==> src/rtl/seqchk_pkg.sv <==
// rtl/seqchk_pkg.sv - shared constants, status type and saturating add for seq_resp_checker
package seqchk_pkg;

  localparam int SEQCHK_B_MAX = 3;
  localparam int SEQCHK_J_LEN = 4;
  localparam int SEQCHK_CNT_W = 8;

  typedef struct packed {
    logic pass;
    logic fail;
    logic active;
  } seqchk_status_t;

  // Adds inc to cnt and clamps at cnt_max; 33-bit sum so no carry is lost.
  function automatic logic [31:0] sat_add(input logic [31:0] cnt,
                                          input logic [31:0] inc,
                                          input logic [31:0] cnt_max);
    logic [32:0] sum;
    sum = {1'b0, cnt} + {1'b0, inc};
    if (sum > {1'b0, cnt_max}) begin
      return cnt_max;
    end
    return sum[31:0];
  endfunction

endpackage

==> src/rtl/seqchk_en_detect.sv <==
// rtl/seqchk_en_detect.sv - enabling-sequence detector for C ##1 B[*1:B_MAX] ##1 A
module seqchk_en_detect
  import seqchk_pkg::*;
#(
  parameter int B_MAX = SEQCHK_B_MAX
) (
  input  logic clk_i,
  input  logic rst_n_i,
  input  logic a_i,
  input  logic b_i,
  input  logic c_i,
  input  logic x_i,
  output logic en_match_o,
  output logic prefix_active_o
);

  // s_q[k]: a C was seen k+1 cycles ago, followed by k consecutive B cycles.
  logic [B_MAX:0] s_q;
  logic [B_MAX:0] s_d;

  // Advance every prefix in parallel; X wipes all of them, including a C seen this cycle.
  always_comb begin
    s_d    = '0;
    s_d[0] = c_i;
    for (int k = 1; k <= B_MAX; k++) begin
      s_d[k] = s_q[k-1] & b_i;
    end
    if (x_i) begin
      s_d = '0;
    end
  end

  // Prefix vector register.
  always_ff @(posedge clk_i or negedge rst_n_i) begin
    if (!rst_n_i) begin
      s_q <= '0;
    end else begin
      s_q <= s_d;
    end
  end

  // Any live prefix with at least one B closes on A; several lengths collapse into one match.
  assign en_match_o      = a_i & ~x_i & (|s_q[B_MAX:1]);
  assign prefix_active_o = |s_q;

endmodule

==> config.mk <==
export PLATFORM = ihp-sg13g2
export DESIGN_NAME = seqchk_en_detect
export DESIGN_NICKNAME = d
export VERILOG_FILES = /design/src/rtl/seqchk_pkg.sv /design/src/rtl/seqchk_en_detect.sv
export SDC_FILE = /design/constraint.sdc
export NUM_CORES = 1
export LEC_CHECK = 0
export ABC_AREA = 1
export BUFFER_PORTS_ARGS = -buffer_cell sg13g2_buf_2
export CELL_PAD_IN_SITES_DETAIL_PLACEMENT = 0
export CELL_PAD_IN_SITES_GLOBAL_PLACEMENT = 1
export CORE_AREA = 30 30 93 96
export DETAILED_ROUTE_END_ITERATION = 10
export DIE_AREA = 0 0 123 126
export GPL_ROUTABILITY_DRIVEN = 1
export GPL_TIMING_DRIVEN = 0
export PLACE_DENSITY_LB_ADDON = 0.05
export SYNTH_ARGS = -nofsm -noshare
export SYNTH_HDL_FRONTEND = slang
export SYNTH_SLANG_ARGS = --single-unit
export TNS_END_PERCENT = 10
==> constraint.sdc <==
create_clock -name clk_i -period 0.8 [get_ports clk_i]
set_clock_uncertainty 0.05 [all_clocks]
set_input_delay 0.16 -clock clk_i [delete_from_list [all_inputs] [get_ports clk_i]]
set_output_delay 0.16 -clock clk_i [all_outputs]
set_load 0.05 [all_outputs]
==> results.md, run 1 <==
- Die Y: 126 um
- Final period utilization: 0.9947
- CTS clk-pin slew, worst paths: 0.03 ns
- Drt first pass iters: 2
- Commonest non-fill, non-tap cell in the layout: buf_2
- Comb power frac: 0.080
- Capturing element type of the critical path: output port
- XOR/XNOR Fraction of Synth Area: 0
- Number of synthesized register bits: 4
- Most frequent cells in the layout: 8 x buf_2, 4 x dfrbpq_1, 2 x inv_1
- Max incr delay on CP: 0.19 ns
- Die Area: 15500 um^2
- Gpl congestion: 0.4688
- Worst Max-Slew Pin Slew: 0.1001 ns
- Min cycle time layout: 0.7958 ns
- Syn Nets: 22
- Fraction of layout cells with a size suffix above 1: 0.5385
- Die Wd: 123 um
- Core Box Area: 4010 um^2
- Largest family of logic cells by synthesized area: simple AND/OR/NAND/NOR gates
- Tap Cells: 0
- Largest Register: s_q
- Area growth from synthesis to layout: 35.88%
- Worst hold path class: in -> reg
- RSZ-0062 raised after global routing: yes
- Final setup vio count: 0
- Bufs and invs on worst path: 1
- Sw Pwr: 0.06537 mW
- Cell Chain, Critical Path: nor2_2, a21oi_1, buf_8
- Placed cell areas: 372.0 um^2
- Vias per cell: 4.577
- Number of port buffers: 7
- Fmax: 1257 MHz
- Residual DRC count: 0
- Inserted Clock Buffers: 3
- DRT iter0 DRCs: 6
- Total Routed Length: 727 um
- Initial antenna violation count: 0
- Largest register FFs: 4
- IO Count: 8
- Register area share after synthesis: 0.6353
- Slowest cell on the critical path: dfrbpq_1
- Clock Tree Root: buf_2
- ANT nets after route: 0
- Critical path startpoint category: flip-flop
- CP Launch Point: s_q[1]
- Clk sink count: 4
- Largest net degree at the start of global routing: 5
- Final Cell Area: 419.1 um^2
- Leakage: 224.4 nW
- Clock Latency Late Sink: 0.13 ns
- Complex-gate fraction of the synthesized area: 0.02941
- Post-synth top area cell: dfrbpq_1
- Cts hold-fix bufs: 0
- Worst slew margin: 0.9601
- Synth cell types: 12
- PD cells: 1023 nW/um^2
- Final Max Slew Viols: 0
- GRT Overall Usage: 0.008054
- Row cnt: 17
- Reg2reg start: s_q[0]
- CP top delay family: flip-flops
- Run status: complete, no violations
- Average size of a mapped cell: 19.28 um^2
- Vias in the first global route: 130
- Crit path arrival time: 0.59 ns
- Maximum vdd drop: 1.795 mV
- CP Class: reg -> out
- Synth top area share: 0.6353
- Synth top area cells: dfrbpq_1 64%, nor3_2 5.3%, and3_1 4.1%, inv_1 3.5%, inv_4 3.5%
- Top flop regs: s_q: 4 flops
- Starting Density: 0.07692
- CTS tree: done
- CTS H-tree depth: 1
- Synth Cell Area: 308.4 um^2
- Clk buf depth: 2
- Routed wire per std cell: 27.96 um
- Ant. Diodes: 0
- Fillers: 310
- First-pass GRT wire length: 1022 um
- Worst Path Max Fanout: 2
- Flop pwr share: 0.645
- Via count: 119
- Max-fanout violation count: 0
- YS warnings: 1
- Int Power: 0.3634 mW
- Fin util: 0.1045
- Final hold vios: 0
- Sw frac: 0.1524
- Gate Count Post-Synth: 16
- Gr ovfl total: 0
- Multiplexer share of the synthesized area: 0
- Critical Path RT: 0.59 ns
- Nets: 34
- Hold Startpoint: c_i
- Clock power share: 0.276
- Post-synthesis simple-gate area fraction: 0.2412
- Max_cap viols: 0
cell usage after synthesis:
master    count
dfrbpq_1      4
inv_1         2
a21oi_1       1
and3_1        1
inv_2         1
inv_4         1
nand2_1       1
nand3_1       1
nor2_2        1
nor2b_1       1
nor3_1        1
nor3_2        1
cell type report:
cell class | instances | area, um^2 | area share
sequential | 4 | 196.0 | 0.4675
timing repair buffer | 7 | 83.46 | 0.1991
multi-input combinational | 8 | 83.46 | 0.1991
inverter | 4 | 29.03 | 0.06926
clock buffer | 3 | 27.22 | 0.06494
per-layer routing:
metal | routed length (um) | global-route usage | up-vias
Metal1 | - | - | 73
Metal2 | 509 | 0.02510 | 46
Metal3 | 217 | 0.009230 | 0
Metal4 | 0 | 0 | 0
Metal5 | 0 | 0 | -
cells by family (layout without fill, tap and decap cells):
kind of cell,Yosys count,count (layout)
flops,4,4
buf+inv,4,14
simple gates,7,7
compound gates,1,1
power groups by stage:
stage | clock, mW | combinational [mW] | sequential [mW]
finish | 0.118 | 0.0342 | 0.277
CTS | 0.122 | 0.0349 | 0.276
global route | 0.131 | 0.0370 | 0.276
detailed placement | 0 | 0.0328 | 0.279
global placement | 0 | 0.0336 | 0.279
floorplan | 0 | 0.0147 | 0.279
final timing paths:
kind / end / slack (ns) / depth (start not counted)
min in group asynchronous: s_q[2] / 0.17 / 1
worst max-delay path: en_match_o / 0.004 / 3
max in group asynchronous: s_q[1] / 0.51 / 1
worst max register to register: s_q[1] / 0.31 / 2
worst min-delay path: s_q[0] / 0.13 / 2
worst min register to register: s_q[3] / 0.22 / 2
timing repair:
item	in CTS	in global routing
endpoints found under the setup margin	2	2
setup buffers	0	0
resized for setup	2	1
worst reg2reg max path, delay by kind of cell (launching register included):
family        cells  stage delay (ns)
buf+inv           1             0.04
flops             1             0.17
simple gates      1             0.09
metrics by stage:
| step | hold slack [ns] | total power [mW] | std cells | TNS, ns | setup slack [ns] |
|---|---|---|---|---|---|
| global route | 0.1204 | 0.4443 | 26 | -0.05543 | -0.03132 |
| finish | 0.1273 | 0.4290 | 26 | 0 | 0.004238 |
| CTS | 0.1251 | 0.4330 | 26 | -0.007222 | -0.005881 |
| floorplan | 0.1628 | 0.2934 | 16 | 0 | 0.01645 |
| global placement | 0.2340 | 0.3125 | 23 | 0 | 0.03443 |
| detailed placement | 0.2176 | 0.3116 | 23 | 0 | 0.04400 |
Power figures use the tool's default switching activity.
==> inputs of run 2 (changes only) <==
--- a/config.mk
+++ b/config.mk
@@ -11,5 +11,5 @@
 export CELL_PAD_IN_SITES_GLOBAL_PLACEMENT = 1
-export CORE_AREA = 30 30 93 96
+export CORE_AREA = 24 24 87 90
 export DETAILED_ROUTE_END_ITERATION = 10
-export DIE_AREA = 0 0 123 126
+export DIE_AREA = 0 0 111 114
 export GPL_ROUTABILITY_DRIVEN = 1
==> constraint.sdc (replaced) <==
create_clock -name clk_i -period 0.8 [get_ports clk_i]
set_clock_uncertainty 0.05 [all_clocks]
set_input_delay 0.08 -clock clk_i [delete_from_list [all_inputs] [get_ports clk_i]]
set_output_delay 0.08 -clock clk_i [all_outputs]
set_load 0.05 [all_outputs]
==> run 2 against run 1 <==
Effect of this change:
- hold slack got worse by 0.085 ns
- global-route usage increased by 0.27 points
- flip-flop and latch count unchanged
- worst setup slack improved by 0.050 ns
- non-clock buffer count increased by 1
- register-to-register slack got worse by 0.04 ns
- routed wire length increased by 10%
- clock power increased by 7%
- critical path depth unchanged
- count of clock-buffer cells in the layout unchanged
- sequential power about the same
- combinational power increased by 13%
- critical endpoint is now prefix_active_o
- largest power group unchanged
==> results.md, run 2 (synthesis gave the netlist of run 1 again) <==
- Gpl congestion: 0.4727
- Tap Cells: 0
- Most frequent cells in the layout: 8 x buf_2, 2 x inv_1, 2 x dfrbpq_1, 2 x dfrbpq_2
- Run status: complete, no violations
- Area growth from synthesis to layout: 39.41%
- Inserted Clock Buffers: 3
- Critical Path RT: 0.67 ns
- Final hold vios: 0
- Die Wd: 111 um
- Core Box Area: 3803 um^2
- Fraction of layout cells with a size suffix above 1: 0.5926
- Maximum vdd drop: 1.709 mV
- Nets: 35
- Max-fanout violation count: 0
- IO Count: 8
- Metal4 WL: 0 um
- Hold EP: s_q[0]
- Die Area: 12650 um^2
- Drt first pass iters: 2
- Final period utilization: 0.9322
- WHS Path Cells: 2
- Worst Path Max Fanout: 2
- Hold Startpoint: c_i
- Min cycle time layout: 0.7458 ns
- DRT iter0 DRCs: 11
- Worst Max-Slew Pin Slew: 0.1004 ns
- Top flop regs: s_q: 4 flops
- Largest register FFs: 4
- RSZ-0062 raised after global routing: yes
- Worst hold path class: in -> reg
- Clock Latency Late Sink: 0.14 ns
- CTS tree: done
- Largest Register: s_q
- Reg-to-Reg End: s_q[2]
- Vias in the first global route: 162
- Number of port buffers: 7
- Hpwl dp: 683.2 um
- First-pass GRT wire length: 1159 um
- Worst slew margin: 0.9600
- Leakage: 210.0 nW
- DRT Metal2 WL: 445 um
- PD cells: 1027 nW/um^2
- Fmax: 1341 MHz
- Placed cells: 23
- Final Max Slew Viols: 0
- Residual DRC count: 0
- Non-Filler Instances: 27
- GRT Overall Usage: 0.01076
- Starting Density: 0.08111
- Largest net degree at the start of global routing: 5
- Initial antenna violation count: 0
- Clk sink count: 4
- CTS H-tree depth: 1
- Final setup vio count: 0
- Total Routed Length: 800 um
- Commonest non-fill, non-tap cell in the layout: buf_2
- Crit path arrival time: 0.62 ns
- Routed length on Metal3: 354 um
- Gr ovfl total: 0
- ANT nets after route: 0
- Routed wire per std cell: 29.63 um
- Reg2reg start: s_q[1]
- Row cnt: 16
- Clock Tree Root: buf_2
- Power Total: 0.4415 mW
- Setup slack, reg-to-reg: 0.27 ns
- Via count: 131
- Clk buf depth: 2
- CTS clk-pin slew, worst paths: 0.03 ns
- Max_cap viols: 0
- CP Class: reg -> out
- Critical path startpoint category: flip-flop
- Cts hold-fix bufs: 0
- Vias per cell: 4.852
- Ant. Diodes: 0
- Capturing element type of the critical path: output port
- FF-to-FF path depth: 2
- Die Y: 114 um
run 2: cell types whose count changed in the layout (fill, tap and decap cells not counted), sizes merged:
cell / delta
buf: +1
run 2: what timing repair did:
item,in CTS,in global routing
setup endpoints to repair,0,2
endpoints found under the hold margin,0,0
setup buffers,0,1
resized for setup,0,5
run 2: cell type report:
class / instances / area [um^2]
inverter: 4 / 29.03
fill: 299 / 3373
sequential: 4 / 199.6
clock buffer: 3 / 27.22
multi-input combinational: 8 / 83.46
timing repair buffer: 8 / 90.72
run 2: layer usage:
metal | up-vias | share of wire | global-route usage
Metal1 | 75 | - | -
Metal3 | 0 | 0.44 | 0.01762
Metal2 | 56 | 0.56 | 0.02661
Metal5 | - | 0 | 0
Metal4 | 0 | 0 | 0
run 2: worst max-delay path, stage by stage, from the launching register on:
cell and delay (ns):
dfrbpq_2 0.19, nor2_2 0.06, nand3_1 0.11, buf_8 0.12
run 2: worst max path at each step:
stage	start	endpoint	slack, ns
6_report	s_q[1]	prefix_active_o	0.05
5_1_grt	s_q[3]	prefix_active_o	-0.004
4_1_cts	s_q[1]	prefix_active_o	0.02
3_5_place_dp	x_i	en_match_o	0.18
3_3_place_gp	s_q[1]	prefix_active_o	0.18
2_1_floorplan	s_q[1]	prefix_active_o	0.1
run 2: per-stage QoR:
| stage | utilization | cell area, um^2 | setup slack [ns] | hold slack (ns) | setup TNS (ns) |
|---|---|---|---|---|---|
| after floorplan | - | 308.4 | 0.09645 | 0.08278 | 0 |
| after CTS | 0.1050 | 399.2 | 0.02468 | 0.03848 | 0 |
| after global placement | 0.09781 | 372.0 | 0.1844 | 0.1877 | 0 |
| after global routing | 0.1131 | 430.0 | -0.004487 | 0.03024 | -0.004487 |
| after detailed placement | 0.09781 | 372.0 | 0.1815 | 0.1842 | 0 |
| final | 0.1131 | 430.0 | 0.05425 | 0.04219 | 0 |
run 2: power by group:
group / total, mW / switching, mW / internal (mW)
clock network: 0.126 / 0.0526 / 0.0731
registers: 0.277 / 0.000980 / 0.276
logic: 0.0386 / 0.0206 / 0.0179
total: 0.442 / 0.0743 / 0.367
==> inputs of run 3 (changes only) <==
- CORE_AREA: 24 24 87 90 -> 18 18 81 84
- DIE_AREA: 0 0 111 114 -> 0 0 99 102
- SLEW_MARGIN: unset -> 20
==> run 3 against run 2 <==
Effect of this change:
- via count shrank 6.1%
- maximum frequency grew 1.3%
- sequential power about the same
- combinational power decreased by 19%
- first-iteration DRC count fell by 73%
- global-route usage up 0.13 points
- routed wire length down 21%
- sequential share of layout area grew 2.7 points
==> results.md, run 3 (synthesis gave the netlist of run 1 again) <==
- Int Power: 0.3610 mW
- CTS H-tree depth: 1
- Ant. Diodes: 0
- Comb power frac: 0.073
- Final setup vio count: 0
- Total negative slack: 0 ns
- Fin Hold WS: 0.04848 ns
- Starting Density: 0.07692
- Sw frac: 0.1600
- Leakage: 224.4 nW
- Fraction of layout cells with a size suffix above 1: 0.5385
- Most frequent cells in the layout: 10 x buf_2, 4 x dfrbpq_1, 2 x inv_1
- Slowest cell on the critical path: dfrbpq_1
- Final period utilization: 0.9198
- Final hold vios: 0
- IO Count: 8
- Clk sink count: 4
- Worst Path Max Fanout: 2
- Drt first pass iters: 2
- Via count: 123
- Cts hold-fix bufs: 0
- Core Box Area: 4010 um^2
- Largest register FFs: 4
- Total Routed Length: 631 um
- Die Wd: 99 um
- CP top delay family: flip-flops
- Clock power share: 0.284
- Grt Metal3 use: 0.01301
- Critical Path RT: 0.67 ns
- GR peak layer: Metal2
- DRT iter0 DRCs: 3
- CTS resizes: 0
- CTS tree: done
- Gr ovfl total: 0
- Worst slew margin: 0.9537
- Max-fanout violation count: 0
- Clock Tree Root: buf_2
- Power Total: 0.4300 mW
- Run status: complete, no violations
- Max incr delay on CP: 0.18 ns
- Vias per cell: 4.731
- Critical path startpoint category: flip-flop
- Fillers: 311
- Post-CTS Setup Bufs: 0
- Fmax: 1359 MHz
- Residual DRC count: 0
- PD cells: 1077 nW/um^2
- CTS clk-pin slew, worst paths: 0.03 ns
- Die Y: 102 um
- Sw Pwr: 0.06879 mW
- Min cycle time layout: 0.7358 ns
- CP Class: reg -> out
- Cell Chain, Critical Path: nor2_2, nand3_1, buf_2
- Die Area: 10100 um^2
- Vias in the first global route: 136
- Number of port buffers: 7
- Max_cap viols: 0
- Capturing element type of the critical path: output port
- Largest Register: s_q
- Flop pwr share: 0.643
- Worst Max-Slew Pin Slew: 0.1160 ns
- Gpl congestion: 0.4524
- GRT Overall Usage: 0.01210
- Tap Cells: 0
- Worst hold path class: in -> reg
- Clk buf depth: 2
- Crit path arrival time: 0.61 ns
- Largest net degree at the start of global routing: 5
- ANT nets after route: 0
- Area growth from synthesis to layout: 29.41%
- Nets: 34
- Initial antenna violation count: 0
- Clock Latency Late Sink: 0.14 ns
- Setup slack, reg-to-reg: 0.32 ns
- Final Max Slew Viols: 0
- Top flop regs: s_q: 4 flops
- Bufs and invs on worst path: 1
- Maximum vdd drop: 1.861 mV
- GRT Metal2 Usage: 0.03808
- Global Route Metal4 Usage: 0
- Routed wire per std cell: 24.27 um
- Row cnt: 17
- RSZ-0062 raised after global routing: no
- First-pass GRT wire length: 1022 um
- Inserted Clock Buffers: 3
- Commonest non-fill, non-tap cell in the layout: buf_2
==> run 3: through the flow <==
stage | instances | cell area [um^2] | utilization | setup slack (ns)
floorplan | 16 | 308.4 | - | 0.09645
detailed placement | 23 | 372.0 | 0.09276 | 0.1984
global placement | 23 | 372.0 | 0.09276 | 0.1831
CTS | 26 | 399.2 | 0.09955 | 0.04370
finish | 26 | 399.2 | 0.09955 | 0.06417
global route | 26 | 399.2 | 0.09955 | 0.006064
==> run 3: worst paths after layout <==
check	cells after the start	startpoint	endpoint
worst max-delay path	3	s_q[1]	prefix_active_o
worst min-delay path	2	c_i	s_q[0]
worst max register to register	1	s_q[1]	s_q[2]
worst min register to register	2	s_q[2]	s_q[3]
max in group asynchronous	1	rst_n_i	s_q[3]
min in group asynchronous	1	rst_n_i	s_q[0]
==> run 3: power by group through the flow <==
stage	sequential, mW	clock [mW]	combinational [mW]
2_1_floorplan	0.279	0	0.0147
3_3_place_gp	0.279	0	0.0333
3_5_place_dp	0.279	0	0.0325
4_1_cts	0.276	0.125	0.0325
5_1_grt	0.276	0.142	0.0351
6_report	0.276	0.122	0.0313
==> run 3: metal layers <==
layer | up-vias | wire length [um]
Metal2 | 50 | 447
Metal3 | 0 | 183
Metal5 | - | 0
Metal1 | 73 | -
Metal4 | 0 | 0
==> run 3: layout make-up <==
| class | instances | area, um^2 | area share |
|---|---|---|---|
| Multi-Input combinational cell | 8 | 83.46 | 0.2091 |
| Timing Repair Buffer | 7 | 63.50 | 0.1591 |
| Clock buffer | 3 | 27.22 | 0.06818 |
| Inverter | 4 | 29.03 | 0.07273 |
| Sequential cell | 4 | 196.0 | 0.4909 |
